[config.mk]
export PLATFORM = asap7
export DESIGN_NAME = serial_receiver
export DESIGN_NICKNAME = d
export VERILOG_FILES = /design/src/rtl/serial_receiver.sv
export SDC_FILE = /design/constraint.sdc
export NUM_CORES = 1
export LEC_CHECK = 0
export ABC_AREA = 1
export BUFFER_PORTS_ARGS = -buffer_cell BUFx4_ASAP7_75t_R
export CAP_MARGIN = 30
export CORE_MARGIN = 1
export CORE_UTILIZATION = 40
export CORNER = BC
export DETAILED_ROUTE_END_ITERATION = 10
export PLACE_DENSITY_LB_ADDON = 0.3
export SYNTH_ARGS = -nofsm -noshare
export SYNTH_HDL_FRONTEND = slang
export SYNTH_SLANG_ARGS = --single-unit
[constraint.sdc]
# times in ps, capacitances in fF
create_clock -name sysclk_i -period 240 [get_ports sysclk_i]
set_clock_uncertainty 20 [all_clocks]
set_input_delay 36 -clock sysclk_i [delete_from_list [all_inputs] [get_ports sysclk_i]]
set_output_delay 36 -clock sysclk_i [all_outputs]
set_load 1 [all_outputs]
[src/rtl/serial_receiver.sv]
// 8N1 serial receiver with a two-flop input synchronizer and a show-ahead byte FIFO.
// Framing errors and dropped bytes are reported as single-cycle pulses.
module serial_receiver #(
    parameter int unsigned CLKS_PER_BIT = 10417,
    parameter int unsigned FIFO_DEPTH   = 4
) (
    input  logic       sysclk_i,
    input  logic       reset_ni,
    input  logic       serial_in_i,
    input  logic       rd_en_i,
    output logic [7:0] data_out_o,
    output logic       empty_o,
    output logic       full_o,
    output logic       frame_err_o,
    output logic       overflow_o,
    output logic       busy_o
);

    localparam int unsigned AW       = $clog2(FIFO_DEPTH);
    localparam logic [15:0] LastTick = 16'(CLKS_PER_BIT - 1);
    localparam logic [15:0] HalfTick = 16'(CLKS_PER_BIT / 2 - 1);

    typedef enum logic [2:0] {StIdle, StStart, StData, StStop, StBreak} state_e;

    state_e      state_q, state_d;
    logic [15:0] timer_q, timer_d;
    logic [2:0]  idx_q, idx_d;
    logic [7:0]  shift_q, shift_d;
    logic        sync1_q, rx_s_q, rx_prev_q;
    logic        push, frame_err_d;

    logic [AW:0] wr_ptr_q, rd_ptr_q;
    logic [7:0]  mem_q [FIFO_DEPTH];
    logic        frame_err_q, overflow_q;
    logic        pop, wr_en, overflow_d, empty, full;

    // Synchronizer idles high so a reset never fakes a start edge by itself.
    always_ff @(posedge sysclk_i or negedge reset_ni) begin
        if (!reset_ni) begin
            sync1_q   <= 1'b1;
            rx_s_q    <= 1'b1;
            rx_prev_q <= 1'b1;
        end else begin
            sync1_q   <= serial_in_i;
            rx_s_q    <= sync1_q;
            rx_prev_q <= rx_s_q;
        end
    end

    always_ff @(posedge sysclk_i or negedge reset_ni) begin
        if (!reset_ni) begin
            state_q <= StIdle;
            timer_q <= '0;
            idx_q   <= '0;
            shift_q <= '0;
        end else begin
            state_q <= state_d;
            timer_q <= timer_d;
            idx_q   <= idx_d;
            shift_q <= shift_d;
        end
    end

    always_comb begin
        state_d     = state_q;
        timer_d     = timer_q;
        idx_d       = idx_q;
        shift_d     = shift_q;
        push        = 1'b0;
        frame_err_d = 1'b0;
        unique case (state_q)
            StIdle: begin
                if (rx_prev_q && !rx_s_q) begin
                    state_d = StStart;
                    timer_d = '0;
                end
            end
            StStart: begin
                if (timer_q == HalfTick) begin
                    timer_d = '0;
                    state_d = rx_s_q ? StIdle : StData;
                end else begin
                    timer_d = timer_q + 16'd1;
                end
            end
            StData: begin
                if (timer_q == LastTick) begin
                    timer_d         = '0;
                    shift_d[idx_q]  = rx_s_q;
                    idx_d           = idx_q + 3'd1;
                    if (idx_q == 3'd7) begin
                        state_d = StStop;
                    end
                end else begin
                    timer_d = timer_q + 16'd1;
                end
            end
            StStop: begin
                if (timer_q == LastTick) begin
                    timer_d = '0;
                    if (rx_s_q) begin
                        push    = 1'b1;
                        state_d = StIdle;
                    end else begin
                        frame_err_d = 1'b1;
                        state_d     = StBreak;
                    end
                end else begin
                    timer_d = timer_q + 16'd1;
                end
            end
            StBreak: begin
                if (rx_s_q) begin
                    state_d = StIdle;
                end
            end
            default: state_d = StIdle;
        endcase
    end

    // Extra pointer MSB distinguishes full from empty when the indices match.
    assign empty      = (wr_ptr_q == rd_ptr_q);
    assign full       = (wr_ptr_q[AW] != rd_ptr_q[AW]) &&
                        (wr_ptr_q[AW-1:0] == rd_ptr_q[AW-1:0]);
    assign pop        = rd_en_i && !empty;
    assign wr_en      = push && (!full || pop);
    assign overflow_d = push && full && !pop;

    always_ff @(posedge sysclk_i or negedge reset_ni) begin
        if (!reset_ni) begin
            wr_ptr_q    <= '0;
            rd_ptr_q    <= '0;
            frame_err_q <= 1'b0;
            overflow_q  <= 1'b0;
            for (int i = 0; i < int'(FIFO_DEPTH); i++) begin
                mem_q[i] <= 8'h00;
            end
        end else begin
            frame_err_q <= frame_err_d;
            overflow_q  <= overflow_d;
            if (wr_en) begin
                mem_q[wr_ptr_q[AW-1:0]] <= shift_q;
                wr_ptr_q                <= wr_ptr_q + {{AW{1'b0}}, 1'b1};
            end
            if (pop) begin
                rd_ptr_q <= rd_ptr_q + {{AW{1'b0}}, 1'b1};
            end
        end
    end

    assign data_out_o  = empty ? 8'h00 : mem_q[rd_ptr_q[AW-1:0]];
    assign empty_o     = empty;
    assign full_o      = full;
    assign frame_err_o = frame_err_q;
    assign overflow_o  = overflow_q;
    assign busy_o      = (state_q != StIdle);

endmodule
==> impl_metrics.env, run 1 <==
export IMPL_synth_largest_area_cell="DFFASRHQNx1_ASAP7_75t_R"
export IMPL_global_route_usage_total_pct=6.90
export IMPL_layout_commonest_cell="INVx1_ASAP7_75t_R"
export IMPL_timing_critical_path_mode_cell="INVx2_ASAP7_75t_R"
export IMPL_worstPathMaxFanout=8
export IMPL_synth_warnings=1
export IMPL_vias_in_the_first_global_route=4287
export IMPL_drt_iter0_drc=138
export IMPL_crit_arrival_ps=203
export IMPL_timing_critical_path_cells="XNOR2x2, AND2x4, INVx2, NOR2x1, INVx2, OA21x2, BUFx6f"
export IMPL_cts_buffers=9
export IMPL_crit_slowest_cell="DFFASRHQNx1_ASAP7_75t_R"
export IMPL_grt_overflow_total=0
export IMPL_m3_routed_wirelength_um=608
export IMPL_floorplan_initialDensity_pct=41.0
export IMPL_drt_antenna_violating_nets=0
export IMPL_firstDrtPassIters=4
export IMPL_count_of_port_buffers_added_during_placement=16
export IMPL_clk_pin_slew_worst_paths_ps=18
export IMPL_number_of_distinct_standard_cells_referenced_by_the_synthesized_netlist=32
export IMPL_number_of_hold_slack_violations_in_the_final_timing_report=0
export IMPL_synth_area_um2=70.0
export IMPL_worst_slack_ps=-18.6
export IMPL_family_with_the_most_delay_on_the_worst_path="flip-flops"
export IMPL_num_vias=4531
export IMPL_share_of_post_route_cells_with_drive_strength_above_1_pct=28.6
export IMPL_route_final_wire_length_mm=1.21
export IMPL_number_of_setup_violations_in_the_final_report=8
export IMPL_cts_root_buffer="BUFx4_ASAP7_75t_R"
export IMPL_synth_compound_area_share_pct=14.6
export IMPL_worstMarginPinSlew_ps=118
export IMPL_layout_worst_path_cycle_share_pct=108
export IMPL_synth_top_cell_area_share_pct=39.5
export IMPL_share_of_synthesized_cell_area_in_and_or_nand_and_nor_gates_pct=34.4
export IMPL_avgSynthCellArea_um2=0.139
export IMPL_worstSkewPairLatency_ps=48
export IMPL_dieHeight_um=15.2
export IMPL_routedLengthm2_um=497
export IMPL_via_per_inst=5.99
export IMPL_die_width_um=15.2
export IMPL_drc=0
export IMPL_layout_cells_most_common_list="INVx1_ASAP7_75t_R (74), DFFASRHQNx1_ASAP7_75t_R (73), TIEHIx1_ASAP7_75t_R (73)"
export IMPL_place_congestion=0.567
export IMPL_outcome="complete, but fails checks"
export IMPL_placementRows=48
export IMPL_fin_worst_hold_slack_ps=6.58
export IMPL_timing_slew_headroom_pct=63.1
export IMPL_fmax_mhz=3870
export IMPL_worst_hold_path_type="input pin to flop"
export IMPL_power_per_unit_of_standard_cell_area_nw_per_um2=16800
export IMPL_wire_per_inst_um=1.61
export IMPL_fraction_of_the_yosys_area_taken_by_sequential_cells_pct=39.5
export IMPL_failed_checks="negative setup slack"
export IMPL_crit_path_end_kind="primary output"
export IMPL_area_growth_pct=21.2
export IMPL_min_period_ps=259
export IMPL_dr_wl_m4_um=79
export IMPL_finalMaxSlewViolations=0
export IMPL_clock_sinks=73
export IMPL_timing_max_cap_violations=0
export IMPL_yosys_register_bits=73
export IMPL_rsz0062_at_grt="yes"
export IMPL_dominant_combinational_cell_family_by_area_after_synthesis="simple AND/OR/NAND/NOR gates"
export IMPL_start_kind="flop"
export IMPL_ir_worst_vdd_mv=5.67
export IMPL_postSynthCellCount=502
export IMPL_synth_xor_area_share_pct=3.46
export IMPL_htree_num_levels=3
export IMPL_cts_tree="built"
export IMPL_critical_path_max_stage_delay_ps=48
export IMPL_antenna_diode_count=0
export IMPL_worst_setup_path_type="flop to primary output"
export IMPL_die_area_um2=232
export IMPL_post_synth_fa_ha_maj_area_fraction_pct=0
export IMPL_fin_total_pwr_w=0.00142
export IMPL_worst_path_buf_inv=3
export IMPL_detailed_place_hpwl_um=925
export IMPL_leakage_nw=47.1
export IMPL_wire_length_of_the_first_global_routing_pass_mm=2.05
export IMPL_clock_tree_buffer_depth=2
export IMPL_maximum_number_of_pins_on_one_net_before_global_route_repair=52
export IMPL_worst_endpoint_required_ps=184
export IMPL_io_pins=17
export IMPL_finalNetCount=660
export IMPL_synthTopCellsByArea="DFFASRHQNx1_ASAP7_75t_R (40%), NAND2x1_ASAP7_75t_R (9.1%), OAI21x1_ASAP7_75t_R (6.8%), NAND3x1_ASAP7_75t_R (6.6%), NOR2x1_ASAP7_75t_R (6.3%)"
export IMPL_total_core_area_um2=171
==> synthesized netlist by cell type <==
cell type / count
DFFASRHQNx1_ASAP7_75t_R: 73
AND4x1_ASAP7_75t_R: 9
AO22x1_ASAP7_75t_R: 8
OR2x2_ASAP7_75t_R: 1
NAND2x1_ASAP7_75t_R: 73
OR4x1_ASAP7_75t_R: 3
INVx1_ASAP7_75t_R: 77
TIEHIx1_ASAP7_75t_R: 1
OAI21x1_ASAP7_75t_R: 41
AOI21x1_ASAP7_75t_R: 6
AND3x2_ASAP7_75t_R: 1
XNOR2x1_ASAP7_75t_R: 1
NOR3x2_ASAP7_75t_R: 2
NOR2x2_ASAP7_75t_R: 8
NOR2x1_ASAP7_75t_R: 50
OR3x1_ASAP7_75t_R: 1
OA21x2_ASAP7_75t_R: 27
AND4x2_ASAP7_75t_R: 1
XNOR2x2_ASAP7_75t_R: 4
NAND3x2_ASAP7_75t_R: 2
INVx6_ASAP7_75t_R: 1
BUFx4f_ASAP7_75t_R: 2
INVx2_ASAP7_75t_R: 4
BUFx6f_ASAP7_75t_R: 7
AND2x2_ASAP7_75t_R: 11
BUFx2_ASAP7_75t_R: 7
AND3x1_ASAP7_75t_R: 15
NOR3x1_ASAP7_75t_R: 9
NAND2x2_ASAP7_75t_R: 7
AO21x1_ASAP7_75t_R: 11
NAND3x1_ASAP7_75t_R: 29
XOR2x2_ASAP7_75t_R: 10
==> metrics by stage <==
step	util [%]	instances	setup TNS, ps	cell area, um2	worst slack [ps]
2_1_floorplan	-	574	0	73.2	0.185
3_3_place_gp	46.9	716	0	80.2	8.05
3_5_place_dp	46.9	716	0	80.2	5.80
4_1_cts	48.6	738	-169	83.0	-21.6
5_1_grt	49.6	756	-229	84.8	-28.6
6_report	49.6	756	-142	84.8	-18.6
==> routing by layer <==
layer	track usage [%]	up-vias	part of all wire, %
M1	-	1825	-
M2	16.7	2497	41
M3	13.3	183	50
M4	1.51	26	6.5
M5	2.34	0	2.3
M6	0	0	0
M7	0	-	0
==> where the power goes <==
group | switching (W) | internal (W)
clock | 0.000170 | 0.000133
combinational | 0.000401 | 0.000363
sequential | 0.0000299 | 0.000328
total | 0.000601 | 0.000824
==> sequential cells by signal, summed over array words and instances, names as in the netlist <==
signal	count
mem_q	32
idx_q	3
rx_prev_q	1
rd_ptr_q	3
timer_q	16
sync1_q	1
wr_ptr_q	3
overflow_o	1
frame_err_o	1
rx_s_q	1
state_q	3
shift_q	8
==> area by class of cell <==
type | count | area (um2)
sequential | 73 | 27.7
inverter | 82 | 3.76
fill | 890 | 86.0
timing repair buffer | 87 | 8.68
tap | 96 | 2.80
clock inverter | 4 | 0.335
tie | 73 | 3.19
clock buffer | 11 | 1.22
multi-input combinational | 330 | 37.1
==> worst paths after layout <==
check                            start             to  slack, ps  cells past startpoint
hold / removal             serial_in_i        sync1_q          7                      4
setup reg to reg           timer_q[15]      mem_q[21]          9                      9
min in group asynchronous     reset_ni     shift_q[4]          7                      3
hold reg to reg                sync1_q         rx_s_q         11                      1
max in group asynchronous     reset_ni    timer_q[11]        142                      4
setup / recovery           rd_ptr_q[0]  data_out_o[4]        -19                      7
==> tightest hold or removal path, stage by stage <==
cell and delay, ps:
BUFx2_ASAP7_75t_R 10, BUFx2_ASAP7_75t_R 12, BUFx4_ASAP7_75t_R 17, BUFx2_ASAP7_75t_R 13
==> cells by family (layout without fill, tap and decap cells) <==
group                     Yosys count  in the layout
DFF                                73             73
AOI/OAI and AO/OA                  93             93
xor gates and xnor gates           15             15
other                               1             73
and+or+nand+nor                   222            222
buffers and inverters              98            184
==> what timing repair did <==
action	4_1_cts	5_1_grt
setup buffers	1	18
hold buffers	6	0
hold endpoints to repair	54	0
pin swaps	8	6
setup endpoints to repair	8	43
gates resized for setup	26	2
(Power assumes the default switching activity.)
==> run 2: changes to the inputs <==
- BUFFER_PORTS_ARGS: -buffer_cell BUFx4_ASAP7_75t_R -> unset
- DONT_BUFFER_PORTS: unset -> 1
==> run 2 against run 1 <==
Effect of this change:
- the run still ends with negative setup slack unresolved
- global-route usage shrank 0.078 points
- count of clock-buffer cells in the layout stayed put
- cell count fell by 1.9%
- utilization is 0.86 points lower
- wire length up 1.2%
- non-clock buffer count decreased by 15
- total power increased by 0.61%
- setup slack gained 15 ps
- sequential cell count unchanged
- combinational power fell by 2%
- design area shrank 1.7%
==> impl_metrics.env, run 2 (same netlist as run 1, synthesis figures left out) <==
export IMPL_final_cells=742
export IMPL_worst_hold_startpoint="rd_en_i"
export IMPL_critical_path_reg2reg_endpoint="timer_q[3]"
export IMPL_number_of_setup_violations_in_the_final_report=8
export IMPL_crit_slowest_cell="DFFASRHQNx1_ASAP7_75t_R"
export IMPL_largest_register_by_flop_count="mem_q"
export IMPL_worst_setup_path_type="flop to primary output"
export IMPL_pre_cts_ws_ps=-1.65
export IMPL_largest_reg_flops=32
export IMPL_critical_path_startpoint="rd_ptr_q[0]"
export IMPL_cts_tree="built"
export IMPL_route_final_wire_length_mm=1.23
export IMPL_num_vias=4500
export IMPL_layout_cells_most_common_list="INVx1_ASAP7_75t_R (75), DFFASRHQNx1_ASAP7_75t_R (73), TIEHIx1_ASAP7_75t_R (73)"
export IMPL_total_core_area_um2=171
export IMPL_worstSkewPairLatency_ps=48
export IMPL_detailed_place_hpwl_um=915
export IMPL_layout_commonest_cell="INVx1_ASAP7_75t_R"
export IMPL_power_per_unit_of_standard_cell_area_nw_per_um2=17200
export IMPL_netSwitchingPower_w=0.000616
export IMPL_drc=0
export IMPL_finalMaxSlewViolations=0
export IMPL_power_internal_w=0.000818
export IMPL_dieHeight_um=15.2
export IMPL_failed_checks="negative setup slack"
export IMPL_timing_critical_path_cells="BUFx6f, INVx1, NOR2x2, AO22x1, OA21x2"
export IMPL_count_of_port_buffers_added_during_placement=0
export IMPL_grt_overflow_total=0
export IMPL_regToRegStartpoint="state_q[2]"
export IMPL_layout_top_registers="mem_q (32), timer_q (16), shift_q (8)"
export IMPL_outcome="complete, but fails checks"
export IMPL_ir_worst_vdd_mv=5.31
export IMPL_comb_power_share_pct=52.4
export IMPL_area_growth_pct=19.1
export IMPL_via_per_inst=6.06
export IMPL_timing_max_cap_violations=0
export IMPL_crit_arrival_ps=188
export IMPL_rsz0062_at_grt="yes"
export IMPL_global_route_usage_total_pct=6.82
export IMPL_worstMarginPinSlew_ps=108
export IMPL_maximum_number_of_pins_on_one_net_before_global_route_repair=74
export IMPL_placementRows=48
export IMPL_fin_total_pwr_w=0.00143
export IMPL_layout_worst_path_cycle_share_pct=102
export IMPL_crit_path_end_kind="primary output"
export IMPL_number_of_hold_slack_violations_in_the_final_timing_report=0
export IMPL_reg2reg_slack_ps=7
export IMPL_dp_cells=691
export IMPL_timing_slew_headroom_pct=66.3
export IMPL_power_switching_share_pct=42.9
export IMPL_die_area_um2=232
export IMPL_clk_pin_slew_worst_paths_ps=19
export IMPL_fin_tns_setup_ps=-26.9
export IMPL_htree_num_levels=3
export IMPL_clock_tree_buffer_depth=2
export IMPL_firstDrtPassIters=3
export IMPL_wire_length_of_the_first_global_routing_pass_mm=2.01
export IMPL_vias_in_the_first_global_route=4208
export IMPL_finalNetCount=645
export IMPL_io_pins=17
export IMPL_power_share_sequential_pct=24.7
export IMPL_hold_path_depth=4
export IMPL_cts_buffers=9
export IMPL_worst_slack_ps=-3.82
export IMPL_pwr_share_clk_pct=22.9
export IMPL_drt_antenna_violating_nets=0
export IMPL_cts_root_buffer="BUFx4_ASAP7_75t_R"
export IMPL_floorplan_initialDensity_pct=41.0
export IMPL_die_width_um=15.2
export IMPL_place_congestion=0.550
export IMPL_fill_cells=844
export IMPL_leakage_nw=45.0
export IMPL_share_of_post_route_cells_with_drive_strength_above_1_pct=27.1
export IMPL_worst_hold_path_type="input pin to flop"
export IMPL_min_period_ps=244
export IMPL_start_kind="flop"
export IMPL_worstRegToRegCells=8
export IMPL_worstPathMaxFanout=8
export IMPL_drt_iter0_drc=112
export IMPL_hold_end="rd_ptr_q[0]"
export IMPL_wire_per_inst_um=1.66
export IMPL_worst_endpoint_required_ps=184
export IMPL_fmax_mhz=4100
export IMPL_clock_sinks=73
export IMPL_fin_worst_hold_slack_ps=7.71
export IMPL_critical_path_max_stage_delay_ps=50
export IMPL_antenna_diode_count=0
run 2: power groups by stage:
stage | sequential [W] | clock, W | combinational (W)
2_1_floorplan | 0.000371 | 0 | 0.000533
3_3_place_gp | 0.000366 | 0 | 0.000630
3_5_place_dp | 0.000367 | 0 | 0.000633
4_1_cts | 0.000359 | 0.000336 | 0.000703
5_1_grt | 0.000355 | 0.000348 | 0.000785
6_report | 0.000354 | 0.000329 | 0.000751
run 2: cell type report:
type / count / area, um2 / share of cell area [%]
sequential: 73 / 27.7 / 33.2
tie: 73 / 3.19 / 3.83
clock inverter: 5 / 0.437 / 0.525
inverter: 82 / 3.79 / 4.55
clock buffer: 11 / 1.33 / 1.59
multi-input combinational: 330 / 37.2 / 44.6
timing repair buffer: 72 / 6.91 / 8.30
tap: 96 / 2.80 / 3.36
run 2: per-layer routing:
metal	up-vias	global-route usage [%]	wire, um
M1	1796	-	-
M2	2519	15.2	488
M3	161	14.1	641
M4	24	2.01	76
M5	0	1.84	23
M6	0	0	0
M7	-	0	0
run 2: timing repair:
action / 4_1_cts / 5_1_grt
setup buffers: 10 / 15
pin swaps: 2 / 6
hold endpoints to repair: 77 / 2
setup endpoints to repair: 28 / 44
hold buffers: 9 / 1
run 2: per-stage QoR:
step / instance area [um2] / utilization, %
finish: 83.3 / 48.8
global route: 83.3 / 48.8
CTS: 81.5 / 47.7
detailed placement: 77.7 / 45.5
global placement: 77.7 / 45.5
floorplan: 73.2 / -
run 2: worst max path at each step:
stage,endpoint,slack (ps),cells after the start
global route,data_out_o[4],-11,6
global placement,timer_q[3],4,9
CTS,data_out_o[4],-11,6
detailed placement,mem_q[6],-2,8
floorplan,mem_q[5],0.2,10
finish,data_out_o[6],-4,5
run 2: worst max-delay path, delay by kind of cell (launching register included):
family	cells	cell delay (ps)
DFF	1	50
buffers and inverters	2	32
AOI/OAI and AO/OA	2	41
and+or+nand+nor	1	15
==> run 3: changes to the inputs <==
- HOLD_SLACK_MARGIN: unset -> 8.0
==> run 3 against run 2 <==
Effect of this change:
- the run still ends with negative setup slack unresolved
- design area is essentially flat
- first-iteration DRC count up 8.0%
- fmax about the same
- cell count increased by 0.13%
- via count increased by 0.29%
- setup slack gained 0.16 ps
- sequential share of layout area about the same
- combinational power is essentially flat
==> impl_metrics.env, run 3 (same netlist as run 1, synthesis figures left out) <==
export IMPL_outcome="complete, but fails checks"
export IMPL_failed_checks="negative setup slack"
export IMPL_dieHeight_um=15.2
export IMPL_count_of_port_buffers_added_during_placement=0
export IMPL_clock_tree_buffer_depth=2
export IMPL_family_with_the_most_delay_on_the_worst_path="flip-flops"
export IMPL_timing_critical_path_cells="BUFx6f, INVx1, NOR2x2, AO22x1, OA21x2"
export IMPL_drt_iter0_drc=121
export IMPL_share_of_post_route_cells_with_drive_strength_above_1_pct=27.2
export IMPL_place_congestion=0.550
export IMPL_number_of_hold_slack_violations_in_the_final_timing_report=0
export IMPL_drt_antenna_violating_nets=0
export IMPL_clock_sinks=73
export IMPL_layout_commonest_cell="INVx1_ASAP7_75t_R"
export IMPL_placementRows=48
export IMPL_io_pins=17
export IMPL_largest_reg_flops=32
export IMPL_netSwitchingPower_w=0.000616
export IMPL_layout_cells_most_common_list="INVx1_ASAP7_75t_R (75), DFFASRHQNx1_ASAP7_75t_R (73), TIEHIx1_ASAP7_75t_R (73)"
export IMPL_fmax_mhz=4100
export IMPL_die_area_um2=232
export IMPL_layout_worst_path_cycle_share_pct=102
export IMPL_die_width_um=15.2
export IMPL_floorplan_initialDensity_pct=41.0
export IMPL_grt_util_m4_pct=2.01
export IMPL_maximum_number_of_pins_on_one_net_before_global_route_repair=74
export IMPL_wire_length_of_the_first_global_routing_pass_mm=2.01
export IMPL_timing_slew_headroom_pct=67.5
export IMPL_crit_arrival_ps=188
export IMPL_worst_setup_path_type="flop to primary output"
export IMPL_power_per_unit_of_standard_cell_area_nw_per_um2=17200
export IMPL_fin_worst_hold_slack_ps=10.5
export IMPL_route_final_wire_length_mm=1.23
export IMPL_clk_pin_slew_worst_paths_ps=19
export IMPL_wire_per_inst_um=1.65
export IMPL_global_route_usage_m3_pct=14.2
export IMPL_comb_power_share_pct=52.4
export IMPL_area_growth_pct=19.2
export IMPL_cts_tree="built"
export IMPL_detailed_place_hpwl_um=915
export IMPL_worst_endpoint_required_ps=184
export IMPL_crit_path_end_kind="primary output"
export IMPL_rsz0062_at_grt="yes"
export IMPL_worstPathMaxFanout=8
export IMPL_vias_in_the_first_global_route=4226
export IMPL_min_period_ps=244
export IMPL_power_switching_share_pct=43.0
export IMPL_global_route_usage_total_pct=6.83
export IMPL_htree_num_levels=3
export IMPL_worstSkewPairLatency_ps=48
export IMPL_critical_path_max_stage_delay_ps=50
export IMPL_cts_root_buffer="BUFx4_ASAP7_75t_R"
export IMPL_layout_top_registers="mem_q (32), timer_q (16), shift_q (8)"
export IMPL_leakage_nw=45.1
export IMPL_total_core_area_um2=171
export IMPL_timing_max_cap_violations=0
export IMPL_pwr_share_clk_pct=22.9
export IMPL_worstMarginPinSlew_ps=104
export IMPL_power_internal_w=0.000818
export IMPL_num_vias=4513
export IMPL_fin_tns_setup_ps=-26.1
export IMPL_via_per_inst=6.07
export IMPL_worst_path_buf_inv=2
export IMPL_drc=0
export IMPL_worst_hold_path_type="input pin to async pin"
export IMPL_ir_worst_vdd_mv=5.23
export IMPL_crit_slowest_cell="DFFASRHQNx1_ASAP7_75t_R"
export IMPL_finalMaxSlewViolations=0
export IMPL_largest_register_by_flop_count="mem_q"
export IMPL_globalRoute_busiestLayer="M2"
export IMPL_grt_overflow_total=0
export IMPL_start_kind="flop"
export IMPL_firstDrtPassIters=4
export IMPL_antenna_diode_count=0
export IMPL_number_of_setup_violations_in_the_final_report=8
export IMPL_power_share_sequential_pct=24.7
export IMPL_cts_buffers=9
export IMPL_finalNetCount=646
export IMPL_worst_slack_ps=-3.65
export IMPL_m2_usage_pct=15.2
run 3: cell types whose count changed in the layout (fill, tap and decap cells not counted), sizes merged:
cell	delta
BUF	+1
run 3: tightest hold or removal path, stage by stage:
cell               delay, ps
BUFx2_ASAP7_75t_R         10
BUFx2_ASAP7_75t_R         12
BUFx8_ASAP7_75t_R         15
BUFx8_ASAP7_75t_R         30
run 3: what timing repair did:
action | 4_1_cts | 5_1_grt
setup buffers | 10 | 15
setup endpoints to repair | 28 | 44
hold buffers | 11 | 0
pin swaps | 2 | 6
endpoints found under the hold margin | 79 | 0
run 3: layout make-up:
cell class,count,area [um2]
Clock inverter,5,0.437
Fill cell,847,87.4
Timing Repair Buffer,73,6.98
Multi-Input combinational cell,330,37.2
Tap cell,96,2.80
Tie cell,73,3.19
Sequential cell,73,27.7
Inverter,82,3.79
Clock buffer,11,1.33
run 3: power by group through the flow:
| stage | registers, W | logic (W) | clock network (W) |
|---|---|---|---|
| after floorplan | 0.000371 | 0.000533 | 0 |
| after detailed placement | 0.000367 | 0.000633 | 0 |
| after global routing | 0.000355 | 0.000785 | 0.000348 |
| after CTS | 0.000359 | 0.000704 | 0.000336 |
| after global placement | 0.000366 | 0.000630 | 0 |
| final | 0.000354 | 0.000751 | 0.000329 |
run 3: layer usage:
layer  up-vias  wire length [um]
M6           0                 0
M7           -                 0
M3         163               642
M1        1798                 -
M2        2529               487
M4          23                75
M5           0                22
run 3: final timing paths:
| kind | start | end | slack, ps | cells after the start |
|---|---|---|---|---|
| worst min-delay path | reset_ni | state_q[2] | 10 | 4 |
| max in group asynchronous | reset_ni | rx_prev_q | 152 | 4 |
| worst min register to register | sync1_q | rx_s_q | 13 | 1 |
| min in group sysclk_i | rd_en_i | overflow_o | 11 | 4 |
| worst max-delay path | rd_ptr_q[0] | data_out_o[6] | -4 | 5 |
| worst max register to register | state_q[2] | timer_q[3] | 7 | 8 |
run 3: metrics by stage:
| stage | total power [W] | setup slack, ps | util [%] | instance area, um2 | std cells |
|---|---|---|---|---|---|
| floorplan | 0.000904 | 0.185 | - | 73.2 | 574 |
| global placement | 0.000996 | 3.78 | 45.5 | 77.7 | 691 |
| detailed placement | 0.00100 | -1.65 | 45.5 | 77.7 | 691 |
| CTS | 0.00140 | -10.7 | 47.8 | 81.6 | 728 |
| global route | 0.00149 | -11.2 | 48.8 | 83.4 | 743 |
| finish | 0.00143 | -3.65 | 48.8 | 83.4 | 743 |
